## config.mk

```make
export PLATFORM = ihp-sg13g2
export DESIGN_NAME = ex_stage_p
export DESIGN_NICKNAME = d
export VERILOG_FILES = /design/src/rtl/ex_stage_p.sv
export SDC_FILE = /design/constraint.sdc
export NUM_CORES = 1
export LEC_CHECK = 0
export ABC_CLOCK_PERIOD_IN_PS = 16700
export BUFFER_PORTS_ARGS = -buffer_cell sg13g2_buf_2
export CAP_MARGIN = 20
export CORE_AREA = 22 22 360 363
export CTS_CLUSTER_DIAMETER = 80
export DETAILED_ROUTE_END_ITERATION = 6
export DIE_AREA = 0 0 382 385
export SKIP_LAST_GASP = 1
export SYNTH_ARGS = -nofsm -noshare
export SYNTH_HDL_FRONTEND = slang
export SYNTH_SLANG_ARGS = --single-unit
export TNS_END_PERCENT = 50
```

## constraint.sdc

```tcl
create_clock -name clk -period 16.7 [get_ports clk]
set_input_delay 2.505 -clock clk [delete_from_list [all_inputs] [get_ports clk]]
set_output_delay 2.505 -clock clk [all_outputs]
set_load 0.02 [all_outputs]
```

## src/rtl/ex_stage_p.sv

```systemverilog
// ex_stage_p: parametrised execute stage (ID/EX -> EX/MEM).
// Evaluates ALU result / branch target / branch condition, carries B and IR
// forward, with a valid/ready handshake on both sides and an iterative
// shift-add multiplier that holds off upstream while it runs.
//
// Ports:
//   clk, rst            clock, async active-high reset
//   flush               synchronous kill of in-flight and output instructions
//   in_valid/in_ready   upstream handshake
//   ir_i, npc_i, a_i, b_i, imm_i   instruction, PC+4, operands, immediate
//   out_valid/out_ready downstream handshake
//   cond_o, alu_o, b_o, ir_o, ovf_o  EX/MEM register contents
//   busy                multiplier FSM not idle
module ex_stage_p #(
  parameter int XLEN   = 32,
  parameter bit MUL_EN = 1'b1
) (
  input  logic            clk,
  input  logic            rst,
  input  logic            flush,
  input  logic            in_valid,
  output logic            in_ready,
  input  logic [31:0]     ir_i,
  input  logic [XLEN-1:0] npc_i,
  input  logic [XLEN-1:0] a_i,
  input  logic [XLEN-1:0] b_i,
  input  logic [XLEN-1:0] imm_i,
  output logic            out_valid,
  input  logic            out_ready,
  output logic            cond_o,
  output logic [XLEN-1:0] alu_o,
  output logic [XLEN-1:0] b_o,
  output logic [31:0]     ir_o,
  output logic            ovf_o,
  output logic            busy
);

  localparam int CW = $clog2(XLEN + 1);

  localparam logic [5:0] OP_R    = 6'h00;
  localparam logic [5:0] OP_BEQ  = 6'h04;
  localparam logic [5:0] OP_BNE  = 6'h05;
  localparam logic [5:0] OP_ADDI = 6'h08;
  localparam logic [5:0] OP_ANDI = 6'h0C;
  localparam logic [5:0] OP_ORI  = 6'h0D;
  localparam logic [5:0] OP_LW   = 6'h23;
  localparam logic [5:0] OP_SW   = 6'h2B;

  localparam logic [5:0] FN_MULT = 6'h18;
  localparam logic [5:0] FN_ADD  = 6'h20;
  localparam logic [5:0] FN_SUB  = 6'h22;
  localparam logic [5:0] FN_AND  = 6'h24;
  localparam logic [5:0] FN_OR   = 6'h25;
  localparam logic [5:0] FN_XOR  = 6'h26;
  localparam logic [5:0] FN_SLT  = 6'h2A;

  typedef enum logic [1:0] {S_IDLE, S_MUL, S_WB} state_t;

  state_t state, state_nx;

  logic [5:0]      op, funct;
  logic [XLEN-1:0] sum_ab, dif_ab, sum_ai, br_tgt;
  logic            ovf_add, ovf_sub, ovf_addi, slt_lt;
  logic [XLEN-1:0] res;
  logic            res_cond, res_ovf, is_mult;

  logic            out_free, accept, mul_start, load_sc, wb_done, mul_last;

  logic [XLEN-1:0] mcand, mplier, acc, m_b;
  logic [31:0]     m_ir;
  logic [CW-1:0]   cnt;

  // ---------------------------------------------------------------- decode
  assign op     = ir_i[31:26];
  assign funct  = ir_i[5:0];
  assign sum_ab = a_i + b_i;
  assign dif_ab = a_i - b_i;
  assign sum_ai = a_i + imm_i;
  assign br_tgt = npc_i + (imm_i << 2);
  assign slt_lt = $signed(a_i) < $signed(b_i);

  // Signed overflow: operands agree in sign (add) or differ (sub) and the
  // result sign departs from A.
  assign ovf_add  = (a_i[XLEN-1] == b_i[XLEN-1])   & (sum_ab[XLEN-1] != a_i[XLEN-1]);
  assign ovf_sub  = (a_i[XLEN-1] != b_i[XLEN-1])   & (dif_ab[XLEN-1] != a_i[XLEN-1]);
  assign ovf_addi = (a_i[XLEN-1] == imm_i[XLEN-1]) & (sum_ai[XLEN-1] != a_i[XLEN-1]);

  always_comb begin
    res      = '0;
    res_cond = 1'b0;
    res_ovf  = 1'b0;
    is_mult  = 1'b0;
    unique case (op)
      OP_R: begin
        unique case (funct)
          FN_ADD:  begin res = sum_ab; res_ovf = ovf_add; end
          FN_SUB:  begin res = dif_ab; res_ovf = ovf_sub; end
          FN_AND:  res = a_i & b_i;
          FN_OR:   res = a_i | b_i;
          FN_XOR:  res = a_i ^ b_i;
          FN_SLT:  res = {{(XLEN-1){1'b0}}, slt_lt};
          FN_MULT: is_mult = MUL_EN;
          default: ;
        endcase
      end
      OP_ADDI:       begin res = sum_ai; res_ovf = ovf_addi; end
      OP_ANDI:       res = a_i & imm_i;
      OP_ORI:        res = a_i | imm_i;
      OP_LW, OP_SW:  res = sum_ai;
      OP_BEQ:        begin res = br_tgt; res_cond = (a_i == b_i); end
      OP_BNE:        begin res = br_tgt; res_cond = (a_i != b_i); end
      default: ;
    endcase
  end

  // ------------------------------------------------------------ handshake
  assign out_free  = !out_valid | out_ready;
  assign in_ready  = (state == S_IDLE) & out_free & !flush;
  assign accept    = in_valid & in_ready;
  assign mul_start = accept & is_mult;
  assign load_sc   = accept & !is_mult;
  assign wb_done   = (state == S_WB) & out_free & !flush;
  assign mul_last  = (cnt == CW'(1));
  assign busy      = (state != S_IDLE);

  // ------------------------------------------------------------------ FSM
  always_ff @(posedge clk or posedge rst) begin
    if (rst) state <= S_IDLE;
    else     state <= state_nx;
  end

  always_comb begin
    state_nx = state;
    unique case (state)
      S_IDLE:  if (mul_start) state_nx = S_MUL;
      S_MUL:   if (mul_last)  state_nx = S_WB;
      S_WB:    if (wb_done)   state_nx = S_IDLE;
      default: state_nx = S_IDLE;
    endcase
    if (flush) state_nx = S_IDLE;
  end

  // ----------------------------------------------------------- multiplier
  // Shift-add over XLEN cycles; only the low XLEN product bits are kept, so
  // the multiplicand can shift within XLEN bits.
  if (MUL_EN) begin : g_mul
    always_ff @(posedge clk or posedge rst) begin
      if (rst) begin
        mcand  <= '0;
        mplier <= '0;
        acc    <= '0;
        cnt    <= '0;
        m_ir   <= '0;
        m_b    <= '0;
      end else if (mul_start) begin
        mcand  <= a_i;
        mplier <= b_i;
        acc    <= '0;
        cnt    <= CW'(XLEN);
        m_ir   <= ir_i;
        m_b    <= b_i;
      end else if (state == S_MUL) begin
        if (mplier[0]) acc <= acc + mcand;
        mcand  <= mcand << 1;
        mplier <= mplier >> 1;
        cnt    <= cnt - CW'(1);
      end
    end
  end else begin : g_nomul
    assign mcand  = '0;
    assign mplier = '0;
    assign acc    = '0;
    assign cnt    = '0;
    assign m_ir   = '0;
    assign m_b    = '0;
  end

  // ------------------------------------------------------ output register
  always_ff @(posedge clk or posedge rst) begin
    if (rst) begin
      out_valid <= 1'b0;
      cond_o    <= 1'b0;
      alu_o     <= '0;
      b_o       <= '0;
      ir_o      <= '0;
      ovf_o     <= 1'b0;
    end else if (flush) begin
      out_valid <= 1'b0;
    end else if (load_sc) begin
      out_valid <= 1'b1;
      cond_o    <= res_cond;
      alu_o     <= res;
      b_o       <= b_i;
      ir_o      <= ir_i;
      ovf_o     <= res_ovf;
    end else if (wb_done) begin
      out_valid <= 1'b1;
      cond_o    <= 1'b0;
      alu_o     <= acc;
      b_o       <= m_b;
      ir_o      <= m_ir;
      ovf_o     <= 1'b0;
    end else if (out_ready) begin
      out_valid <= 1'b0;
    end
  end

endmodule

```

==> impl_metrics.toml, run 1 <==
[final_layout]
drive_gt1_frac = 0.105
diodes = 0
syn2layout_area_growth_pct = 8.96
regArea_um2 = 13100
nets = 3452
multi_input_area_um2 = 22300
fillers = 7505

[clocking]
clkTransAtPathRegs_ps = 20
root_buffer = "buf_16"
ctsHoldBuffers = 0
cts-htree-levels = 3
cts_tree = "done"
cts_buffers = 46
cts.sinks = 267
cts_setup_buffers = 0
insertion_delay_ps = 280
ctsLongestPathBuffers = 3
cts.repair.resized = 0

[placement]
port_buffers = 265
dp_hpwl_mm = 92.5
detailedPlace.worstSlack_ps = 10640
routabilityCongestion = 0.545

[routing]
drt_iter0_markers = 1576
vias = 22400
drt-total-wl_mm = 112
wl_metal2_mm = 54.7
firstDrtPassIters = 5
vias_per_cell = 6.79
drtAntennaViolNets = 0
wire_per_inst_um = 34.0
wl_metal4_mm = 6.98
drc_errors = 0
route.metal3.wl_mm = 49.9

[floorplanning]
taps = 0
core_um2 = 115000
die_x_um = 382
num_rows = 90
fp.dieArea_um2 = 147000
pin_count = 266
start_util = 0.344
fp.dieH_um = 385

[sta]
relSlewSlack = 0.599
hold_ws_ps = 273
slew_viol_final = 0
setup_viol = 0
max_freq_ghz = 0.169
fin_tns_setup_ps = 0
rsz0062_at_grt = "false"
hold_viol_final = 0
fin_crit_sh = 0.354
finClkSkew_ps = 13.0
fanout_violations = 0
fin_crit_ps = 5920
max_slew.worst_pin.slew_ps = 1010
fin_ws_ps = 10780

[pwr]
p_total_mw = 1.84
leakage_nw = 4690
powerDensity_nw_per_um2 = 42.7
vdd.ir_drop.worst_v = 0.00292

[synthesis]
synth_area_um2 = 39500
syn_inst = 3061
ys_warn_count = 1
synth_flop_cell = "dfrbpq_1"
synth.distinct_cells = 42
ys_seq_area_frac = 0.331
syn_nets = 3226
synth-seq-cells = 267
syn_avg_cell_area_um2 = 12.9

[setup_path]
crit_type = "primary input to flop"
cp_max_fo = 8
path_cells = "buf_2 -> or2_1 -> nor4_1 -> nor2b_1 -> nand3_1 -> nor2_1 -> buf_1 -> buf_1 -> buf_1 -> buf_1 -> buf_1 -> buf_1 -> buf_1 -> buf_1 -> buf_1 -> buf_1 -> buf_1 -> nor2_1 -> a21oi_1"
worstPathRequired_ps = 16840
cp-start-kind = "primary input"
crit_top_cell = "buf_1"
critPathArrivalTime_ps = 6060
cp-end-kind = "flop"
critPathSlowestCell = "nor4_1"
max_stage_delay_ps = 470

[global_routing]
overflow = 0
grtUsageTotal = 0.0959
grt_max_degree = 9
grt_antenna_before_repair = 0
grt_pass1_wl_mm = 162
grt_pass1_vias = 21200

[job]
maxCapViolCount = 0

[status]
status = "finished, final reports clean"

[hold_path]
hp-class = "flop to flop"
-- cells by family after synthesis --
family          Yosys count  synth area share
simple gates           1062             0.224
compound gates          950             0.242
buf+inv                 529             0.106
xor+xnor                206            0.0756
flops                   267             0.331
mux                      47            0.0216
-- cell type report --
class                           instances  share of cell area
Timing Repair Buffer                  566               0.107
Clock inverter                          6             0.00110
Multi-Input combinational cell       2265               0.517
Inverter                              141              0.0179
Clock buffer                           52              0.0537
Sequential cell                       267               0.304
-- placed cells by master (no fill, tap or decap), types with 78 or more instances in the layout --
cell type  count
a221oi_1      80
inv_1        140
a21oi_1      270
o21ai_1      394
a22oi_1      127
xor2_1        78
nor2_1       213
buf_1        301
nand2_1      388
and2_1        93
nand3_1       81
xnor2_1      128
dfrbpq_1     267
buf_2        265
-- registers in the layout, summed over array words and instances, names as in the netlist --
signal     cells
cnt            6
out_valid      1
acc           32
mcand         32
ir_o          32
m_ir          32
state          2
ovf_o          1
mplier        32
alu_o         32
b_o           32
m_b           32
cond_o         1
-- cell usage after synthesis (23+ instances only) --
cell type	instances	area, µm²
buf_1	321	2330
inv_1	138	751
nand2b_1	62	562
o21ai_1	394	3570
nor2_1	213	1550
a21o_1	73	927
nand3_1	81	735
a22oi_1	127	1380
and2_1	93	844
xor2_1	78	1130
nor3_1	59	535
dfrbpq_1	267	13100
a21oi_1	270	2450
nand2_1	388	2820
buf_2	33	299
a221oi_1	80	1160
mux2_1	47	853
nor2b_1	42	381
or2_1	32	290
xnor2_1	128	1860
nand4_1	23	250
-- worst paths after layout --
kind | startpoint | to | slack [ps] | cells past startpoint
setup / recovery | ir_i[31] | mcand[16] | 10780 | 19
hold / removal | m_ir[28] | m_ir[28] | 270 | 1
setup reg to reg | state[0] | mcand[16] | 13390 | 17
hold reg to reg | m_ir[28] | m_ir[28] | 270 | 1
max in group asynchronous | rst | alu_o[13] | 12590 | 9
min in group asynchronous | rst | cnt[4] | 2530 | 2
-- metal layers --
metal,vias to the layer above,GRT usage,part of all wire
Metal1,11000,-,-
Metal2,10500,0.235,0.49
Metal3,794,0.153,0.45
Metal4,12,0.00302,0.062
Metal5,-,0.00149,0.0043
-- critical path: cells and delay by family --
family	cells	cell delay (ps)
AND/OR/NAND/NOR	6	1470
buffers and inverters	12	1990
AO/OA/AOI/OAI	1	60
-- power by group --
group	internal [mW]	switching, mW	total, mW
logic	0.102	0.180	0.282
registers	0.876	0.0157	0.891
clock network	0.446	0.216	0.666
total	1.42	0.412	1.84
-- through the flow --
step | utilization | cells | instance area [µm²]
6_report | 0.375 | 3297 | 43100
3_5_place_dp | 0.354 | 3239 | 40700
5_1_grt | 0.375 | 3297 | 43100
2_1_floorplan | - | 3061 | 39500
3_3_place_gp | 0.354 | 3239 | 40700
4_1_cts | 0.375 | 3297 | 43100
Power figures use the tool's default switching activity.
==> run 2, diff against run 1 <==
Settings changed: ABC_CLOCK_PERIOD_IN_PS 16700 to 5100.
Clock period 16.7 ns to 5.1 ns, I/O delays scaled along.
==> run 2 against run 1 <==
Against the previous run: clock power rose to 3.3 times the previous value; core utilization barely moved; register-to-register slack got worse by 11000 ps; sequential cell count did not move; routed wire length fell by 0.88%; largest power group unchanged; die area did not move; combinational power rose to 3.3 times the previous value.
==> impl_metrics.toml, run 2 (synthesized netlist as in run 1, its figures left out) <==
[status]
status = "finished, final reports clean"

[global_routing]
grt_use_metal2 = 0.234
grt_antenna_before_repair = 1
globalRoute.busiestLayer = "Metal2"
overflow = 0
grtUsageTotal = 0.0955
grt_pass1_wl_mm = 161
gr-usage-metal4 = 0.00253
use_metal3 = 0.153
grt_pass1_vias = 21200
grt_max_degree = 9

[sta]
setup_viol = 0
finClkSkew_ps = 9.99
fin_crit_ps = 3480
hold_viol_final = 0
relSlewSlack = 0.671
fin_tns_setup_ps = 0
rsz0062_at_grt = "false"
max_slew.worst_pin.slew_ps = 826
max_freq_ghz = 0.287
fin_crit_sh = 0.683
fanout_violations = 0
slew_viol_final = 0

[setup_path]
ff2ff_setup_slack_ps = 2030
crit_type = "primary input to flop"
cp-start-kind = "primary input"
cp_max_fo = 8
worstPathRequired_ps = 5240
critPathArrivalTime_ps = 3630
cp-end-kind = "flop"

[clocking]
clkTransAtPathRegs_ps = 20
insertion_delay_ps = 280
cts.repair.resized = 0
root_buffer = "buf_16"
cts-htree-levels = 3
cts_setup_buffers = 0
cts.sinks = 267
ctsLongestPathBuffers = 3
cts_tree = "done"
cts_buffers = 46
ctsHoldBuffers = 0

[routing]
wire_per_inst_um = 33.7
drt_iter0_markers = 1608
drc_errors = 0
firstDrtPassIters = 4
route.metal3.wl_mm = 49.8
vias_per_cell = 6.73
wl_metal4_mm = 6.37
drt-total-wl_mm = 111
drtAntennaViolNets = 0
vias = 22200
wl_metal2_mm = 54.7

[floorplanning]
core_um2 = 115000
fp.dieArea_um2 = 147000
num_rows = 90
fp.dieH_um = 385
taps = 0
die_x_um = 382
pin_count = 266
start_util = 0.344

[pwr]
p_switching_mw = 1.36
pwr-share-seq = 0.482
p_sw_frac = 0.224
internal_power_mw = 4.70
combPwrFrac = 0.152
powerDensity_nw_per_um2 = 141
clockPowerShare = 0.366
leakage_nw = 4700
vdd.ir_drop.worst_v = 0.00341

[placement]
port_buffers = 265
placed_cell_area_um2 = 40700
dp_hpwl_mm = 92.4
routabilityCongestion = 0.538

[final_layout]
layout_commonest_cell = "o21ai_1"
nets = 3449
diodes = 0
mostFrequentLayoutCells = "o21ai_1, nand2_1, buf_1, a21oi_1, dfrbpq_1"
design_area_um2 = 43100
drive_gt1_frac = 0.105
syn2layout_area_growth_pct = 9.04

[job]
maxCapViolCount = 0

[hold_path]
hp-class = "flop to flop"
run 2: cell count changes in the layout (fill, tap and decap cells not counted), sizes merged:
cell / before / now
buf: 618 / 617
inv: 147 / 144
run 2: worst paths after layout:
path,startpoint,end,cells past startpoint
max in group asynchronous,rst,alu_o[18],7
max,a_i[0],alu_o[31],19
min in group asynchronous,rst,ir_o[3],2
min reg2reg,m_ir[30],m_ir[30],1
max reg2reg,mcand[1],acc[30],17
min,m_ir[30],m_ir[30],1
run 2: power by group through the flow:
stage               sequential, mW  clock, mW  combinational (mW)
floorplan                     3.00          0               0.531
global placement              2.94          0               0.905
detailed placement            2.94          0               0.913
CTS                           2.92       2.22               0.917
global route                  2.93       2.30                1.01
finish                        2.92       2.22               0.918
run 2: critical path: stages:
cell and delay (ps):
buf_2 90, buf_1 160, nand2b_1 160, o21ai_1 220, a221oi_1 150, nand2b_1 150
a22oi_1 120, and4_1 250, a21o_1 140, a22oi_1 210, nor4_1 200, or4_1 170
o21ai_1 80, a21oi_1 210, xor2_1 120, a221oi_1 180, o21ai_1 90, a21oi_1 90
a22oi_1 60
run 2: final cells by class:
cell class | instances | area [µm²]
fill | 7475 | 71900
clock buffer | 54 | 2380
clock inverter | 3 | 29.0
timing repair buffer | 563 | 4570
multi-input combinational | 2265 | 22300
sequential | 267 | 13100
inverter | 141 | 775
run 2: metal layers:
metal	share of wire	vias to the layer above
Metal1	-	11000
Metal2	0.49	10300
Metal3	0.45	775
Metal4	0.057	8
Metal5	0.0023	-
run 2: stage by stage:
stage | worst slack [ps] | total power, mW | util | hold slack (ps) | cells
3_3_place_gp | 1450 | 3.85 | 0.354 | 266 | 3236
3_5_place_dp | 1390 | 3.86 | 0.354 | 268 | 3236
2_1_floorplan | 1850 | 3.53 | - | 255 | 3061
6_report | 1620 | 6.06 | 0.375 | 274 | 3293
5_1_grt | 1340 | 6.24 | 0.375 | 279 | 3293
4_1_cts | 1690 | 6.06 | 0.375 | 276 | 3293
==> run 3, diff against run 2 <==
Settings changed: ABC_CLOCK_PERIOD_IN_PS 5100 to 3600.
Clock period 5.1 ns to 3.6 ns, I/O delays scaled along.
==> run 3 against run 2 <==
Against the previous run: critical path depth is 1 lower; clock power is 39% higher; routed wire length is 2.3% higher; register-to-register slack worse by 1400 ps; largest cell class unchanged; via count increased by 2.8%; total power grew 41%.
==> impl_metrics.toml, run 3 (synthesized netlist as in run 1, its figures left out) <==
[status]
status = "finished, final reports clean"

[clocking]
cts_tree = "done"
insertion_delay_ps = 270
clkTransAtPathRegs_ps = 30
ctsHoldBuffers = 0
ctsLongestPathBuffers = 3
root_buffer = "buf_16"
cts.sinks = 267
cts_setup_buffers = 0
cts_buffers = 46
cts-htree-levels = 3
cts.repair.resized = 0

[floorplanning]
die_x_um = 382
fp.dieArea_um2 = 147000
pin_count = 266
taps = 0
num_rows = 90
fp.dieH_um = 385
core_um2 = 115000
start_util = 0.344

[setup_path]
worst-path-buf-inv = 1
max_stage_delay_ps = 250
r2r_start = "acc[14]"
r2r_cells = 17
cp_max_fo = 8
cp-start-kind = "primary input"
cp_num_cells = 18
critPathArrivalTime_ps = 3320
path_cells = "buf_2 -> nand2b_1 -> o21ai_1 -> a221oi_1 -> nand2b_1 -> a22oi_1 -> and4_1 -> a21o_1 -> a22oi_1 -> nor4_1 -> or4_1 -> o21ai_1 -> a21oi_1 -> xnor2_1 -> a221oi_1 -> nand3b_1 -> a21oi_1 -> a21o_1"
critPathSlowestCell = "o21ai_1"
setup.worst_path.start = "b_i[0]"
worstPathRequired_ps = 3760
crit_type = "primary input to flop"
cp_top_family = "compound AO/OA/AOI/OAI gates"
cp-end-kind = "flop"

[routing]
drt-total-wl_mm = 114
drtAntennaViolNets = 0
route.metal3.wl_mm = 50.7
drc_errors = 0
vias = 22800
wl_metal4_mm = 7.57
wire_per_inst_um = 34.0
vias_per_cell = 6.82
wl_metal2_mm = 55.2
firstDrtPassIters = 5
drt_iter0_markers = 1756

[pwr]
powerDensity_nw_per_um2 = 196
leakage_nw = 4670
p_total_mw = 8.53
vdd.ir_drop.worst_v = 0.00450

[placement]
routabilityCongestion = 0.542
placed_cell_area_um2 = 41100
port_buffers = 265
dp_hpwl_mm = 94.7

[sta]
relSlewSlack = 0.749
setup_viol = 0
slew_viol_final = 0
fin_crit_ps = 3160
fin_crit_sh = 0.877
finClkSkew_ps = 6.09
max_freq_ghz = 0.317
rsz0062_at_grt = "false"
fin_tns_setup_ps = 0
fanout_violations = 0
hold_ws_ps = 275
max_slew.worst_pin.slew_ps = 630
hold_viol_final = 0

[global_routing]
grt_pass1_wl_mm = 164
grt_antenna_before_repair = 1
grt_max_degree = 9
overflow = 0
grt_pass1_vias = 21600
grtUsageTotal = 0.0974

[final_layout]
finalCoreUtilization = 0.378
drive_gt1_frac = 0.110
nets = 3498
mostFrequentLayoutCells = "o21ai_1, nand2_1, buf_1, buf_2, a21oi_1"
diodes = 0
syn2layout_area_growth_pct = 10.0
design_area_um2 = 43500
layout_commonest_cell = "o21ai_1"

[hold_path]
whs_path_depth = 1
hp-start = "m_ir[29]"
hp-class = "flop to flop"

[job]
maxCapViolCount = 0
==> run 3: changes by cell type in the layout (fill, tap and decap cells not counted), sizes merged <==
cell | previous run | this run
inv | 144 | 145
buf | 617 | 664
==> run 3: final cells by class <==
type                       count  area, µm²
multi-input combinational   2265      22300
inverter                     141        775
fill                        7505      71500
timing repair buffer         612       5020
clock buffer                  52       2320
clock inverter                 4       32.7
sequential                   267      13100
==> run 3: metrics by stage <==
step                instances  worst slack [ps]
global placement         3285               325
global route             3341               275
finish                   3341               443
floorplan                3061               572
detailed placement       3285               231
CTS                      3341               546
==> run 3: final timing paths <==
path / slack [ps] / endpoint
setup / recovery: 440 / ovf_o
hold / removal: 280 / m_ir[29]
setup reg to reg: 610 / acc[31]
hold reg to reg: 280 / m_ir[29]
max in group asynchronous: 1930 / ir_o[10]
min in group asynchronous: 710 / mplier[31]
==> run 3: per-layer routing <==
| metal | up-vias | share of wire | track usage |
|---|---|---|---|
| Metal1 | 11100 | - | - |
| Metal2 | 10700 | 0.49 | 0.238 |
| Metal3 | 951 | 0.45 | 0.156 |
| Metal4 | 29 | 0.067 | 0.00477 |
| Metal5 | - | 0.0013 | 0 |
==> run 3: report_power, final <==
group          switching [mW]  internal, mW  total, mW
clock                    1.01          2.07       3.08
combinational           0.837         0.478       1.32
sequential             0.0753          4.06       4.14
